This run uses the IHP SG13G2 PDK with a modified .lib file. The gates' delay, capacitance and power values were changed, so the results differ from those of the original IHP SG13G2. The other PDK files (.lef, .gds, wire RC) are unchanged.

$ cat src/rtl/jk_register_bank_if.sv
// jk_register_bank_if: control inputs and state outputs of the JK register bank
interface jk_register_bank_if #(parameter int WIDTH = 4);
  logic             en;
  logic [1:0]       mode;
  logic [WIDTH-1:0] J;
  logic [WIDTH-1:0] K;
  logic [WIDTH-1:0] Q;
  logic [WIDTH-1:0] Qbar;
  logic             wrap;
  modport master (output en, mode, J, K, input Q, Qbar, wrap);
  modport slave  (input en, mode, J, K, output Q, Qbar, wrap);
endinterface

$ cat src/rtl/jk_register_bank.sv
// jk_register_bank: WIDTH JK flops usable as JK bank, up/down counter or shift register
module jk_register_bank #(
  parameter int               WIDTH     = 4,
  parameter logic [WIDTH-1:0] RESET_VAL = '0
) (
  input logic               clk,
  input logic               rst,
  jk_register_bank_if.slave bus
);
  logic [WIDTH-1:0] q_q, q_d, jk;
  logic             wrap_q, wrap_d;
  always_comb begin
    jk     = (bus.J & ~q_q) | (~bus.K & q_q);
    q_d    = !bus.en           ? q_q :
             bus.mode == 2'b00 ? jk :
             bus.mode == 2'b01 ? q_q + 1'b1 :
             bus.mode == 2'b10 ? q_q - 1'b1 :
                                 {q_q[WIDTH-2:0], bus.J[0]};
    wrap_d = bus.en && ((bus.mode == 2'b01 && &q_q) || (bus.mode == 2'b10 && ~|q_q));
  end
  always_ff @(posedge clk) begin
    if (rst) begin
      q_q    <= RESET_VAL;
      wrap_q <= 1'b0;
    end else begin
      q_q    <= q_d;
      wrap_q <= wrap_d;
    end
  end
  assign bus.Q    = q_q;
  assign bus.Qbar = ~q_q;
  assign bus.wrap = wrap_q;
endmodule

$ cat src/flat_wrapper.sv
// flat-port wrapper written by rule: the top's interface ports become plain ports
module jk_register_bank_flat 
#(
  parameter int               WIDTH     = 4,
  parameter logic [WIDTH-1:0] RESET_VAL = '0
)
  (clk, rst, bus_en, bus_mode, bus_J, bus_K, bus_Q, bus_Qbar, bus_wrap);
  jk_register_bank_if #(.WIDTH(WIDTH)) bus_i ();
  input logic clk;
  input logic rst;
  input wire logic [$bits(bus_i.en)-1:0] bus_en;
  input wire logic [$bits(bus_i.mode)-1:0] bus_mode;
  input wire logic [$bits(bus_i.J)-1:0] bus_J;
  input wire logic [$bits(bus_i.K)-1:0] bus_K;
  output wire logic [$bits(bus_i.Q)-1:0] bus_Q;
  output wire logic [$bits(bus_i.Qbar)-1:0] bus_Qbar;
  output wire logic [$bits(bus_i.wrap)-1:0] bus_wrap;
  assign bus_i.en = bus_en;
  assign bus_i.mode = bus_mode;
  assign bus_i.J = bus_J;
  assign bus_i.K = bus_K;
  assign bus_Q = bus_i.Q;
  assign bus_Qbar = bus_i.Qbar;
  assign bus_wrap = bus_i.wrap;
  jk_register_bank #(.WIDTH(WIDTH), .RESET_VAL(RESET_VAL)) u_core (.clk(clk), .rst(rst), .bus(bus_i));
endmodule
$ cat config.mk
export PLATFORM = ihp-sg13g2
export DESIGN_NAME = jk_register_bank_flat
export DESIGN_NICKNAME = d
export VERILOG_FILES = /design/src/rtl/jk_register_bank_if.sv /design/src/rtl/jk_register_bank.sv /design/src/flat_wrapper.sv
export SDC_FILE = /design/constraint.sdc
export NUM_CORES = 1
export LEC_CHECK = 0
export BUFFER_PORTS_ARGS = -buffer_cell sg13g2_buf_2
export CORE_AREA = 22 22 85 88
export CTS_BUF_LIST = sg13g2_buf_8
export CTS_CLUSTER_SIZE = 6
export DETAILED_ROUTE_END_ITERATION = 7
export DIE_AREA = 0 0 107 110
export LIB_FILES = /design/modified/sg13g2_stdcell_typ_1p20V_25C.lib
export PLACE_DENSITY_LB_ADDON = 0.1
export SYNTH_ARGS = -nofsm -noshare
export SYNTH_HDL_FRONTEND = slang
export SYNTH_SLANG_ARGS = --single-unit
$ cat constraint.sdc
create_clock -name clk -period 1.7 [get_ports clk]
set_clock_uncertainty 0.2 [all_clocks]
set_input_delay 0 -clock clk [delete_from_list [all_inputs] [get_ports clk]]
set_output_delay 0 -clock clk [all_outputs]
set_load 0.01 [all_outputs]
$ cat ihp-sg13g2_excerpts/config.mk
# Some lines of ihp-sg13g2/config.mk
# A value set with ?= is a default, which the design's own settings replace.
export DONT_USE_CELLS += \
sg13g2_lgcp_1 \
sg13g2_sighold \
sg13g2_slgcp_1 \
sg13g2_dfrbp_2
export IO_PLACER_V ?= Metal2
export IO_PLACER_H ?= Metal3
export MIN_ROUTING_LAYER    ?= Metal2
export MAX_ROUTING_LAYER    ?= Metal5
$ cat ihp-sg13g2_excerpts/tech.lef
# Some lines of ihp-sg13g2/lef/sg13g2_tech.lef
LAYER Metal1
  TYPE ROUTING ;
  DIRECTION HORIZONTAL ;
  PITCH 0.42 ;
  WIDTH 0.16 ;
END Metal1
LAYER Metal2
  TYPE ROUTING ;
  DIRECTION VERTICAL ;
  PITCH 0.48 ;
  WIDTH 0.20 ;
END Metal2
LAYER Metal3
  TYPE ROUTING ;
  DIRECTION HORIZONTAL ;
  PITCH 0.42 ;
  WIDTH 0.20 ;
END Metal3
LAYER Metal4
  TYPE ROUTING ;
  DIRECTION VERTICAL ;
  PITCH 0.48 ;
  WIDTH 0.20 ;
END Metal4
LAYER Metal5
  TYPE ROUTING ;
  DIRECTION HORIZONTAL ;
  PITCH 0.42 ;
  WIDTH 0.20 ;
END Metal5
# Some lines of ihp-sg13g2/lef/sg13g2_stdcell.lef
SITE CoreSite
  CLASS CORE ;
  SIZE 0.48 BY 3.78 ;
END CoreSite
$ cat ihp-sg13g2_excerpts/setRC.tcl
# Some lines of ihp-sg13g2/setRC.tcl
# kohm/um and pF/um, for estimates until the routed wires are extracted.
set_layer_rc -layer Metal2 -resistance 2.53519E-03 -capacitance 1.69121E-04
set_layer_rc -layer Metal3 -resistance 1.54329E-03 -capacitance 1.82832E-04
set_layer_rc -layer Metal4 -resistance 6.31424E-04 -capacitance 1.66454E-04
set_layer_rc -layer Metal5 -resistance 6.84051E-04 -capacitance 8.57431E-05
set_wire_rc -signal -resistance 2.07259E-03 -capacitance 1.73072E-04
set_wire_rc -clock -resistance 2.48603E-03 -capacitance 1.44812E-04
$ cat ihp-sg13g2_excerpts/modified/cells.lib
/* modified .lib: these are not the original PDK's values */
/* An excerpt, not the whole library; the values are the modified ones that the flow read. Cells:
   for some kinds of gate, the type with the most instances after synthesis of the first run. Some
   cells of the worst setup path after layout of the first run are included. Delay tables are given
   for some arcs of that path, cut to the rows and columns near its slews and loads. Further tables
   are examples, with their first few index points only. Everything else is left out. */
/* /design/modified/sg13g2_stdcell_typ_1p20V_25C.lib (modified) */
library (sg13g2_stdcell_typ_1p20V_25C) {
  delay_model : table_lookup;
  capacitive_load_unit (1,pf);
  leakage_power_unit : "1pW";
  time_unit : "1ns";
  voltage_unit : "1V";
  nom_voltage : 1.2;
  power_lut_template (POWER_7x7ds1) {
    variable_1 : input_transition_time;
    variable_2 : total_output_net_capacitance;
  }
  lu_table_template (TIMING_DELAY_7x7ds1) {
    variable_1 : input_net_transition;
    variable_2 : total_output_net_capacitance;
  }
  power_lut_template (passive_POWER_7x1ds1) {
    variable_1 : input_transition_time;
  }
  cell (sg13g2_a21oi_1) {
    area : 9.072;
    cell_leakage_power : 73.2653;
    pin (Y) {
      direction : "output";
      function : "!((A1*A2)+B1)";
      timing () {
        related_pin : "A1";
        timing_sense : negative_unate;
        timing_type : combinational;
        cell_rise (TIMING_DELAY_7x7ds1) {
          index_1 ("0.0186, 0.0966");
          index_2 ("0.001, 0.0234, 0.039");
          values ( \
            "0.0347135, 0.13224, 0.198865", \
            "0.0537594, 0.15626, 0.223198" \
          );
        }
      }
      internal_power () {
        related_pin : "B1";
        rise_power (POWER_7x7ds1) {
          index_1 ("0.0186, 0.0966");
          index_2 ("0.001, 0.0234, 0.039");
          values ( \
            "0.00209454, 0.00251245, 0.00247389", \
            "0.00203902, 0.00228001, 0.00232487" \
          );
        }
      }
    }
    pin (A1) {
      direction : "input";
      capacitance : 0.00274267;
    }
    pin (A2) {
      direction : "input";
      capacitance : 0.00277504;
    }
    pin (B1) {
      direction : "input";
      capacitance : 0.00261924;
    }
  }
  cell (sg13g2_buf_2) {
    area : 9.072;
    pin (X) {
      direction : "output";
      function : "A";
      timing () {
        related_pin : "A";
        timing_sense : positive_unate;
        timing_type : combinational;
        cell_fall (TIMING_DELAY_7x7ds1) {
          index_1 ("0.0186, 0.0966, 0.174");
          index_2 ("0.001, 0.0468");
          values ( \
            "0.0531115, 0.106634", \
            "0.084676, 0.13933", \
            "0.105428, 0.161739" \
          );
        }
      }
    }
    pin (A) {
      direction : "input";
      capacitance : 0.00322169;
    }
  }
  cell (sg13g2_buf_8) {
    area : 23.5872;
    cell_leakage_power : 318.637;
    pin (X) {
      direction : "output";
      function : "A";
    }
    pin (A) {
      direction : "input";
      capacitance : 0.0105359;
    }
  }
  cell (sg13g2_dfrbpq_1) {
    area : 48.9888;
    cell_leakage_power : 301.204;
    pin (Q) {
      direction : "output";
      function : "IQ";
      timing () {
        related_pin : "CLK";
        timing_sense : non_unate;
        timing_type : rising_edge;
        cell_rise (TIMING_DELAY_7x7ds1) {
          index_1 ("0.0186, 0.0966");
          index_2 ("0.001, 0.0234, 0.039");
          values ( \
            "0.121923, 0.172814, 0.2066", \
            "0.151229, 0.202568, 0.236445" \
          );
        }
      }
    }
    pin (CLK) {
      direction : "input";
      capacitance : 0.00324053;
      internal_power () {
        rise_power (passive_POWER_7x1ds1) {
          index_1 ("0.0186, 0.0966, 0.174");
          values ( \
            "0.0100526, 0.00970106, 0.00972508" \
          );
        }
      }
    }
    pin (D) {
      direction : "input";
      capacitance : 0.00166096;
    }
    pin (RESET_B) {
      direction : "input";
      capacitance : 0.00595139;
    }
    ff (IQ,IQN) {
      clear : "RESET_B'";
      clocked_on : "CLK";
      next_state : "D";
    }
  }
  cell (sg13g2_dlygate4sd3_1) {
    area : 16.3296;
    pin (X) {
      direction : "output";
      function : "A";
      timing () {
        related_pin : "A";
        timing_sense : positive_unate;
        timing_type : combinational;
        cell_fall (TIMING_DELAY_7x7ds1) {
          index_1 ("0.0186, 0.0966");
          index_2 ("0.001, 0.0234, 0.039");
          values ( \
            "0.312269, 0.380235, 0.414578", \
            "0.349805, 0.417751, 0.451643" \
          );
        }
      }
    }
    pin (A) {
      direction : "input";
      capacitance : 0.00184715;
    }
  }
  cell (sg13g2_inv_1) {
    area : 5.4432;
    cell_leakage_power : 23.9412;
    pin (Y) {
      direction : "output";
      function : "!(A)";
      timing () {
        related_pin : "A";
        timing_sense : negative_unate;
        timing_type : combinational;
        cell_rise (TIMING_DELAY_7x7ds1) {
          index_1 ("0.0186, 0.0966");
          index_2 ("0.001, 0.0234");
          values ( \
            "0.0152179, 0.0628237", \
            "0.0294767, 0.0942605" \
          );
        }
      }
    }
    pin (A) {
      direction : "input";
      capacitance : 0.00286745;
    }
  }
  cell (sg13g2_mux2_1) {
    area : 18.144;
    cell_leakage_power : 100.999;
    pin (X) {
      direction : "output";
      function : "(!S*A0)+(S*A1)";
      timing () {
        related_pin : "A0";
        timing_sense : positive_unate;
        timing_type : combinational;
        cell_rise (TIMING_DELAY_7x7ds1) {
          index_1 ("0.0186, 0.0966");
          index_2 ("0.001, 0.0234, 0.039");
          values ( \
            "0.0699862, 0.132546, 0.171869", \
            "0.101446, 0.1643, 0.203709" \
          );
        }
      }
    }
    pin (A0) {
      direction : "input";
      capacitance : 0.00380935;
    }
    pin (A1) {
      direction : "input";
      capacitance : 0.00395192;
    }
    pin (S) {
      direction : "input";
      capacitance : 0.00691892;
    }
  }
  cell (sg13g2_nand2_1) {
    area : 7.2576;
    cell_leakage_power : 53.6221;
    pin (Y) {
      direction : "output";
      function : "!(A*B)";
      timing () {
        related_pin : "A";
        timing_sense : negative_unate;
        timing_type : combinational;
        cell_fall (TIMING_DELAY_7x7ds1) {
          index_1 ("0.0186, 0.0966");
          index_2 ("0.001, 0.0234");
          values ( \
            "0.0192956, 0.0794509", \
            "0.033876, 0.105983" \
          );
        }
      }
    }
    pin (A) {
      direction : "input";
      capacitance : 0.00256848;
    }
    pin (B) {
      direction : "input";
      capacitance : 0.00265053;
    }
  }
  cell (sg13g2_nand2b_2) {
    area : 14.5152;
    pin (Y) {
      direction : "output";
      function : "!(!A_N*B)";
      timing () {
        related_pin : "A_N";
        timing_sense : positive_unate;
        timing_type : combinational;
        cell_fall (TIMING_DELAY_7x7ds1) {
          index_1 ("0.0186, 0.0966");
          index_2 ("0.001, 0.0468");
          values ( \
            "0.0538967, 0.120469", \
            "0.0783277, 0.145044" \
          );
        }
      }
    }
    pin (A_N) {
      direction : "input";
      capacitance : 0.00195772;
    }
    pin (B) {
      direction : "input";
      capacitance : 0.00499794;
    }
  }
  cell (sg13g2_nor2_1) {
    area : 7.2576;
    cell_leakage_power : 38.974;
    pin (Y) {
      direction : "output";
      function : "!(A+B)";
      timing () {
        related_pin : "A";
        timing_sense : negative_unate;
        timing_type : combinational;
        cell_rise (TIMING_DELAY_7x7ds1) {
          index_1 ("0.0186, 0.0966, 0.174");
          index_2 ("0.001, 0.0234");
          values ( \
            "0.0260077, 0.107209", \
            "0.0406786, 0.126505", \
            "0.0486502, 0.143342" \
          );
        }
      }
    }
    pin (A) {
      direction : "input";
      capacitance : 0.00374004;
    }
    pin (B) {
      direction : "input";
      capacitance : 0.00359044;
    }
  }
  cell (sg13g2_o21ai_1) {
    area : 9.072;
    cell_leakage_power : 43.0576;
    pin (Y) {
      direction : "output";
      function : "!((A1+A2)*B1)";
      timing () {
        related_pin : "A1";
        timing_sense : negative_unate;
        timing_type : combinational;
        cell_rise (TIMING_DELAY_7x7ds1) {
          index_1 ("0.0186, 0.0966");
          index_2 ("0.001, 0.0234");
          values ( \
            "0.0735256, 0.24599", \
            "0.104883, 0.281635" \
          );
        }
      }
      internal_power () {
        related_pin : "B1";
        rise_power (POWER_7x7ds1) {
          index_1 ("0.0186, 0.0966");
          index_2 ("0.001, 0.0234, 0.039");
          values ( \
            "0.00158805, 0.00206962, 0.00206247", \
            "0.00144423, 0.0018483, 0.00188484" \
          );
        }
      }
    }
    pin (A1) {
      direction : "input";
      capacitance : 0.00343898;
    }
    pin (A2) {
      direction : "input";
      capacitance : 0.00340741;
    }
    pin (B1) {
      direction : "input";
      capacitance : 0.00327382;
    }
  }
  cell (sg13g2_or2_1) {
    area : 9.072;
    cell_leakage_power : 42.5112;
    pin (X) {
      direction : "output";
      function : "(A+B)";
      timing () {
        related_pin : "A";
        timing_sense : positive_unate;
        timing_type : combinational;
        cell_rise (TIMING_DELAY_7x7ds1) {
          index_1 ("0.0186, 0.0966");
          index_2 ("0.001, 0.0234");
          values ( \
            "0.0648217, 0.140692", \
            "0.10756, 0.184032" \
          );
        }
      }
    }
    pin (A) {
      direction : "input";
      capacitance : 0.00298719;
    }
    pin (B) {
      direction : "input";
      capacitance : 0.00277952;
    }
  }
  cell (sg13g2_tiehi) {
    area : 7.2576;
    cell_leakage_power : 24.3878;
    pin (L_HI) {
      direction : "output";
      function : "1";
    }
  }
  cell (sg13g2_xnor2_1) {
    area : 14.5152;
    cell_leakage_power : 142.18;
    pin (Y) {
      direction : "output";
      function : "!(A^B)";
      timing () {
        related_pin : "A";
        timing_sense : non_unate;
        timing_type : combinational;
        cell_rise (TIMING_DELAY_7x7ds1) {
          index_1 ("0.0186, 0.0966");
          index_2 ("0.001, 0.0234, 0.039");
          values ( \
            "0.0527642, 0.180823, 0.268057", \
            "0.0794797, 0.212026, 0.299613" \
          );
        }
      }
    }
    pin (A) {
      direction : "input";
      capacitance : 0.00584666;
    }
    pin (B) {
      direction : "input";
      capacitance : 0.00529184;
    }
  }
}
# results with the modified .lib
# Yosys cells after proc, flatten, opt, wreduce, memory -nomap -nowiden
# Cells that the tools add are included.
[totals]
regBits = 5
in_bits = 13
out_inout_bits = 9
[classes]
add_sub_neg = 2
n_eq_ne = 2
muxes = 3
n_bitwise = 5
n_reduce_logical = 8
[op_table]
columns = ["operator", "n"]
rows = [
  ["$mux 4", 3],
  ["$and 4x4->4", 2],
  ["$not 4->4", 2],
  ["$add 4x1->4 const B", 1],
  ["$or 4x4->4", 1],
  ["$reduce_and 4->1", 1],
  ["$reduce_or 4->1", 1],
  ["$sub 4x1->4 const B", 1],
  ["$logic_and 1x1->1", 3],
  ["$eq 2x1->1 const B", 1],
  ["$eq 2x2->1 const B", 1],
  ["$logic_not 2->1", 1],
  ["$logic_not 1->1", 1],
  ["$logic_or 1x1->1", 1],
]

# Longest topological paths before layout
# Gate-level depths: netlist of the first run.
[depth]
depth_word = 5
depth_mapped = 6

# Worst setup path before layout of the first run
# Ideal clock, no wire load.
[synth_path]
kind = "flip-flop to flip-flop"
startpoint = "register u_core.q_q[0] (netlist: u_core.bus.Q[0])"
endpoint = "register u_core.q_q[3] (netlist: u_core.bus.Q[3])"
arrival_time_ns = 0.568
t_required_ns = 1.402
setup_slack_ns = 0.834
stages_incl_launch_ff = 5
n_path_buf = 0
path_cell_list = "dfrbpq_1 > o21ai_1 > a221oi_1 > nor2b_1 > o21ai_1"
[synth_between]
elab_chain_len = 4
elab_cells_between_ends = 5
classes_between = "add/sub (2); mux (3)"
[synth_rtl]
columns = ["item", "line_no", "text"]
rows = [
  ["start: declaration", "jk_register_bank.sv:10", "logic [WIDTH-1:0] q_q, q_d, jk;"],
  ["start signal: assignment", "jk_register_bank.sv:26", "q_q <= q_d;"],
  ["$sub 4x1->4", "jk_register_bank.sv:17", "bus.mode == 2'b10 ? q_q - 1'b1 :"],
  ["$mux 4", "jk_register_bank.sv:17", ""],
  ["$mux 4 (*)", "jk_register_bank.sv:16", "bus.mode == 2'b01 ? q_q + 1'b1 :"],
  ["$mux 4 (*)", "jk_register_bank.sv:15", "bus.mode == 2'b00 ? jk :"],
]
# Every way passes the cells marked *; elsewhere a longest branch is shown, timed or not.
# A chain may end at the register's enable or synchronous reset.

# Worst setup path after layout of the first run
[layout_path]
startpoint = "input bus_mode[0]"
endpoint = "register u_core.q_q[2] (netlist: u_core.bus.Q[2])"
[layout_between]
elab_chain_len = 4
elab_cells_between_ends = 6
classes_between = "eq/ne (2); mux (3); reduce/logical (1)"
[layout_rtl]
columns = ["item", "line_no", "text"]
rows = [
  ["start: declaration", "flat_wrapper.sv:12", "input wire logic [$bits(bus_i.mode)-1:0] bus_mode;"],
  ["$eq 2x2->1", "jk_register_bank.sv:17", ""],
  ["$mux 4", "jk_register_bank.sv:17", ""],
  ["$mux 4", "jk_register_bank.sv:16", ""],
  ["$mux 4 (*)", "jk_register_bank.sv:15", ""],
]
# Marks and branches as above.

# Use of the excerpt's cells after synthesis of the first run
[synth_cells_by_type]
columns = ["cell_type", "n", "total_area_um2"]
rows = [
  ["o21ai_1", 10, 90.7],
  ["nand2_1", 6, 43.5],
  ["nor2_1", 6, 43.5],
  ["dfrbpq_1", 5, 244.9],
  ["a21oi_1", 5, 45.4],
  ["inv_1", 5, 27.2],
  ["mux2_1", 2, 36.3],
  ["xnor2_1", 2, 29.0],
  ["buf_8", 1, 23.6],
  ["nand2b_2", 1, 14.5],
  ["or2_1", 1, 9.1],
  ["tiehi", 1, 7.3],
  ["types not in the excerpt (12)", 21, 226.8],
  ["all cells", 66, 841.8],
]

# Cell delays on the worst setup path of the routed design of the first run
# Loads are pin plus wire capacitance. Wire resistance can move a delay away from a plain table lookup.
[layout_launch]
kind = "input port to flip-flop"
input_arrival_ns = 0.0000
[layout_arcs]
columns = ["cell_type", "pins", "edges", "wire_delay_in_ns", "input_slew_ns", "load_cap_pF", "arc_delay_ns", "out_arrival_ns"]
rows = [
  ["dlygate4sd3_1", "A->X", "fall->fall", 0.0000, 0.0001, 0.0038, 0.3118, 0.3119],
  ["buf_2", "A->X", "fall->fall", 0.0000, 0.0340, 0.0218, 0.0836, 0.3955],
  ["nand2b_2", "A_N->Y", "fall->fall", 0.0002, 0.0395, 0.0079, 0.0705, 0.4663],
  ["dlygate4sd3_1", "A->X", "fall->fall", 0.0000, 0.0285, 0.0093, 0.3423, 0.8086],
  ["o21ai_1", "A1->Y", "fall->rise", 0.0001, 0.0479, 0.0023, 0.0957, 0.9043],
  ["dlygate4sd3_1", "A->X", "rise->rise", 0.0000, 0.0697, 0.0051, 0.3358, 1.2402],
  ["nand2_1", "A->Y", "rise->fall", 0.0000, 0.0365, 0.0044, 0.0322, 1.2725],
]
[layout_path_end]
arrival_time_ns = 1.2725
t_required_ns = 1.5170
setup_slack_ns = 0.2445

# results with the modified .lib
==> results.md, run 1 <==
- Synth Flop Type: dfrbpq_1
- Mapped Area: ~840 um^2
- Ant diodes: 0
- Worst-path clk slew: about 0.020 ns
- # Taps: 0
- Reg2reg start: u_core.bus.Q[0]
- Sequential Power Share: around 37%
- Switching power: ~110 uW
- Num rows: 17
- Min-Delay Path Class: in -> reg
- Commonest cells in the synthesized netlist: o21ai_1, nand2_1, nor2_1
- DRC violations left: 0
- Clock network power share: about two fifths
- Share of the synthesized area in the top cell type: just under 30%
- Max Clk Rate: about 690 MHz
- Total number of vias: ~570
- Max-fanout violation count: 0
- Tmin final: roughly 1.5 ns
- GR Overflow Total: 0
- CP Class: in -> reg
- RSZ-0062 raised after global routing: false
- Synth warnings: 1
- Worst Path Max Fanout: 5
- Initial Util: between 20% and 30%
- Router iterations before antenna repair: 4
- Largest net degree at the start of global routing: 9
- GR Util Metal3: around 4.6%
- 1st-iter DRT viols: 64
- Int Pwr: between 300 and 400 uW
- FF-to-FF path depth: 7
- Gate power share: ~25%
- Min Hold Slack: ~0.0014 ns
- Flop-to-flop setup slack: a little under 0.4 ns
- Crit path launch type: input port
- Mapped Avg Cell Area: around 13 um^2
- Clock root buffer: buf_8
- Synthesized instance count: 66
- Routed Antenna Nets: 0
- Grt peak-use layer: Metal2
- Sequential element share of the synthesized area: between 20% and 30%
- Most numerous cell in the Yosys netlist: o21ai_1
- Final Net Count: 122
- Final WS setup: ~0.24 ns
- Post-DP HPWL: a little under 2 mm
- Max cap viols: 0
- Die area: 0.0118 mm^2
- Slew margin rel.: between 90% and 100%
- Routed length per instance: 21.5 um
- Worst slack, placed: about 0.73 ns
- IO buf count: 21
- Final hold vios: 0
- Status: finished, final reports clean
- Slew @ Worst Pin: between 0.15 and 0.2 ns
- Placer Congestion: 0.512
- Count of state elements after synthesis: 5
- Power per Cell Area: roughly 330 mW/mm^2
- Ratio of cells with drive above 1 in the final layout: 27.8%
- Area overhead of the layout relative to synthesis: 54.1%
- Sw Ratio: around a quarter
- Worst r2r dst: u_core.bus.Q[2]
- CP arrival: between 1 and 1.5 ns
- CTS tree: built
- Hold Path Depth: 5
- Largest cells by area after synthesis: dfrbpq_1, o21ai_1, a21oi_1
- Setup TNS: 0 ns
- Clk Latency, worst-skew pair: 0.11 ns
- Final Cycle Share: a little under nine tenths
- H-tree levels: 1
- Metal4 GRT Util: 0%
- Gr usage total: between 2 and 3%
- DIE WIDTH: between 100 and 150 um
- Critical path data required time: around 1.5 ns
- WL final: between 2 and 2.5 mm
- Initial antenna violation count: 0
- CP Capture Type: register
- CTS sink cnt: 5
- Slew Viols, Final: 0
- TritonCTS buffer count: 3
- Cell taking the most area after synthesis: dfrbpq_1
- Area of the core: slightly above 0.004 mm^2
- VDD IR max: about 1.5 mV
- GR Util Metal2: 7.60%
- First-pass GRT wire length: 3.72 mm
- Hold wc startpoint: bus_J[3]
- Via density: roughly 5.3
- Hold path endpoint: u_core.bus.Q[3]
- Vias in the first global route: between 600 and 700
- Unique masters post-synth: 24
- I/O Pins: 22
- Vert. Die Dim: between 100 and 150 um
- Final setup viols: 0
- Clk buf depth: 2
- Leakage: between 70 and 80 nW
-- area by class of cell --
type | count | area (um^2)
flip-flops and latches | 5 | 245
multi-input cells | 52 | 521
tie cells | 5 | 36.3
fillers | 289 | 2740
clock inverters | 1 | 5.44
clock buffers | 3 | 70.8
repair buffers | 35 | 374
inverters | 7 | 45.4
-- power groups by stage --
| stage | clock, mW | combinational [mW] | sequential, mW |
|---|---|---|---|
| after floorplan | 0 | 0.0508 | 0.167 |
| after global placement | 0 | 0.0957 | 0.161 |
| after detailed placement | 0 | 0.0943 | 0.161 |
| after CTS | 0.172 | 0.108 | 0.160 |
| after global routing | 0.177 | 0.119 | 0.161 |
| final | 0.168 | 0.106 | 0.160 |
-- state kept, by name (all words and copies together), names as in the netlist --
register	cells
u_core.bus.Q	4
u_core.bus.wrap	1
-- repair_timing --
| item | in CTS | in global routing |
|---|---|---|
| setup buffers | 0 | 0 |
| hold buffers | 9 | 0 |
| endpoints found under the hold margin | 5 | 0 |
| setup endpoints to repair | 0 | 0 |
| gates resized for setup | 0 | 0 |
-- how the worst max path moves through the flow --
stage                    startpoint              end  slack, ns  cells past startpoint
finish                  bus_mode[0]  u_core.bus.Q[2]       0.24                      7
floorplan           u_core.bus.Q[0]  u_core.bus.Q[3]       0.83                      4
detailed placement  u_core.bus.Q[0]  u_core.bus.Q[1]       0.73                      6
global placement    u_core.bus.Q[0]  u_core.bus.Q[1]       0.71                      6
CTS                     bus_mode[0]  u_core.bus.Q[2]       0.26                      7
global route            bus_mode[0]  u_core.bus.Q[2]       0.21                      7
-- metal layers --
layer | wire (um) | up-vias
Metal1 | - | 314
Metal3 | 983 | 12
Metal5 | 0 | -
Metal2 | 1280 | 246
Metal4 | 57 | 0
-- critical path, cell delays in order --
cell	delay [ns]
dlygate4sd3_1	0.31
buf_2	0.08
nand2b_2	0.07
dlygate4sd3_1	0.34
o21ai_1	0.10
dlygate4sd3_1	0.34
nand2_1	0.03
-- cells by family after synthesis --
| family | share of synthesized area, % |
|---|---|
| buffers and inverters | 8.19 |
| AOI/OAI and AO/OA | 27.6 |
| DFF | 29.1 |
| muxes | 4.31 |
| xor gates and xnor gates | 3.45 |
| other | 0.862 |
| and+or+nand+nor | 26.5 |
-- layout by cell type, fill, tap and decap left out, types with 4 or more instances in the layout --
cell type / instances
tiehi: 5
buf_1: 5
inv_1: 6
nand2_1: 6
dfrbpq_1: 5
o21ai_1: 10
nor2_1: 6
dlygate4sd3_1: 9
a21oi_1: 5
nor3_1: 4
nor2b_1: 4
buf_2: 21
-- through the flow --
| stage | util (%) | cell area [um^2] | total power [mW] | cells |
|---|---|---|---|---|
| final | 32.1 | 1300 | 0.434 | 108 |
| after global routing | 32.1 | 1300 | 0.457 | 108 |
| after CTS | 32.1 | 1300 | 0.439 | 108 |
| after detailed placement | 26.6 | 1070 | 0.255 | 95 |
| after global placement | 26.6 | 1070 | 0.257 | 95 |
| after floorplan | - | 871 | 0.218 | 70 |
(Power assumes the default switching activity.)
==> inputs of run 2 (changes only) <==
--- a/config.mk
+++ b/config.mk
@@ -11,6 +11,7 @@
 export CTS_CLUSTER_SIZE = 6
 export DETAILED_ROUTE_END_ITERATION = 7
 export DIE_AREA = 0 0 107 110
+export GPL_TIMING_DRIVEN = 0
 export LIB_FILES = /design/modified/sg13g2_stdcell_typ_1p20V_25C.lib
 export PLACE_DENSITY_LB_ADDON = 0.1
 export SYNTH_ARGS = -nofsm -noshare
# results with the modified .lib
==> run 2 against run 1 <==
Net effect:
- sequential cell count unchanged
- count of clock-buffer cells in the layout unchanged
- die area unchanged
- critical path depth up 1
- total power down 0.48%
- fmax up 8.2%
- critical endpoint unchanged
==> results.md, run 2 (same netlist as run 1, synthesis figures left out) <==
- Status: finished, final reports clean
- Gate power share: 25.6%
- Max-fanout violation count: 0
- Ratio of cells with drive above 1 in the final layout: between 20% and 30%
- Total number of vias: 545
- Initial Util: between 20% and 30%
- Clk Latency, worst-skew pair: about 0.1 ns
- I/O Pins: 22
- 1st-iter DRT viols: 12
- Crit path launch type: register
- Most frequent cells in the layout: buf_2, o21ai_1, dlygate4sd3_1
- WL final: between 2 and 2.5 mm
- Sequential Power Share: 36.9%
- Final Net Count: 122
- Max reg flops: 4
- Worst-path clk slew: 0.02 ns
- Final setup viols: 0
- Vias in the first global route: 615
- Largest net degree at the start of global routing: 9
- Post-DP HPWL: approximately 1.9 mm
- # Taps: 0
- DRC violations left: 0
- Routed Antenna Nets: 0
- Setup crit start: u_core.bus.Q[1]
- Min Hold Slack: about 0.018 ns
- Gr usage total: about 3.0%
- Sw Ratio: about a quarter
- Post-CTS Resized: 0
- CTS tree: built
- Dpl cell area: 0.00110 mm^2
- Most common cell after layout, fill and taps aside: buf_2
- Clock root buffer: buf_8
- Die area: approximately 0.012 mm^2
- Fillers: approximately 280
- GR Overflow Total: 0
- Placer Congestion: ~0.51
- Tmin final: around 1.3 ns
- Max cap viols: 0
- H-tree levels: 1
- CP Class: reg -> reg
- Critical path data required time: between 1.5 and 2 ns
- Area overhead of the layout relative to synthesis: 55.0%
- Fin area: around 0.0013 mm^2
- Clk buf depth: 2
- RSZ-0062 raised after global routing: false
- Dpl cells: 96
- Num rows: 17
- DIE WIDTH: around 110 um
- Routed length per instance: 21.0 um
- Leakage: 76.4 nW
- Design Power: 432 uW
- Ant diodes: 0
- Via density: a little over 5
- Slew margin rel.: ~93%
- Clock network power share: 37.5%
- Switching power: 106 uW
- Router iterations before antenna repair: 4
- Post-CTS setup buffer count: 0
- Slew @ Worst Pin: 0.172 ns
- IO buf count: 21
- CP arrival: 1.16 ns
- Final cell count without fillers: around 110
- Slew Viols, Final: 0
- First-pass GRT wire length: 3.72 mm
- Vert. Die Dim: between 100 and 150 um
- TritonCTS buffer count: 3
- Power per Cell Area: ~330 mW/mm^2
- Area of the core: 0.00404 mm^2
- CP Capture Type: register
- Int Pwr: between 300 and 400 uW
- Reg2reg start: u_core.bus.Q[1]
- Final hold vios: 0
- VDD IR max: between 1.5 and 2 mV
- Initial antenna violation count: 0
- Worst Path Max Fanout: 8
- Min-Delay Path Class: reg -> reg
- Max Clk Rate: about 740 MHz
- Setup TNS: 0 ns
- CTS sink cnt: 5
- Hold wc startpoint: u_core.bus.Q[2]
- Final Cycle Share: between 70% and 80%
run 2: final timing paths:
check	endpoint	slack [ns]	cells past startpoint
worst max-delay path	u_core.bus.Q[2]	0.35	8
worst min-delay path	u_core.bus.Q[2]	0.02	2
worst max register to register	u_core.bus.Q[2]	0.35	8
worst min register to register	u_core.bus.Q[2]	0.02	2
run 2: layer usage:
metal   routed length, um  vias up  global-route usage, %
Metal5                  0        -                      0
Metal2               1170      227                   6.90
Metal1                  -      311                      -
Metal4                 42        0                      0
Metal3               1050        7                   5.10
run 2: final cells by class:
type                            instances  area (um^2)  area share [%]
Buffer                                  1         23.6            1.81
Timing Repair Buffer                   34          357            27.4
Tie cell                                5         36.3            2.78
Clock inverter                          1         5.44           0.417
Multi-Input combinational cell         52          521            39.9
Sequential cell                         5          245            18.8
Inverter                                7         45.4            3.48
Clock buffer                            3         70.8            5.42
run 2: critical path, stage by stage, from the launching register on:
cell           delay, ns
dfrbpq_1            0.16
buf_8               0.07
buf_1               0.16
nand2_2             0.06
xnor2_1             0.09
a221oi_1            0.10
o21ai_1             0.07
dlygate4sd3_1       0.34
nand2_1             0.02
run 2: power by group through the flow:
stage          Combinational, mW  Sequential, mW  Clock [mW]
2_1_floorplan             0.0508           0.167           0
3_3_place_gp              0.0868           0.169           0
3_5_place_dp              0.0992           0.160           0
4_1_cts                    0.113           0.160       0.166
5_1_grt                    0.124           0.160       0.173
6_report                   0.110           0.159       0.162
run 2: what timing repair did:
action / in CTS / in global routing
setup endpoints to repair: 0 / 0
endpoints found under the hold margin: 5 / 0
hold buffers: 8 / 0
run 2: per-stage QoR:
step	setup WS (ns)	util, %
3_3_place_gp	0.774	26.3
3_5_place_dp	0.675	27.2
6_report	0.355	32.3
2_1_floorplan	0.834	-
5_1_grt	0.251	32.3
4_1_cts	0.348	32.3
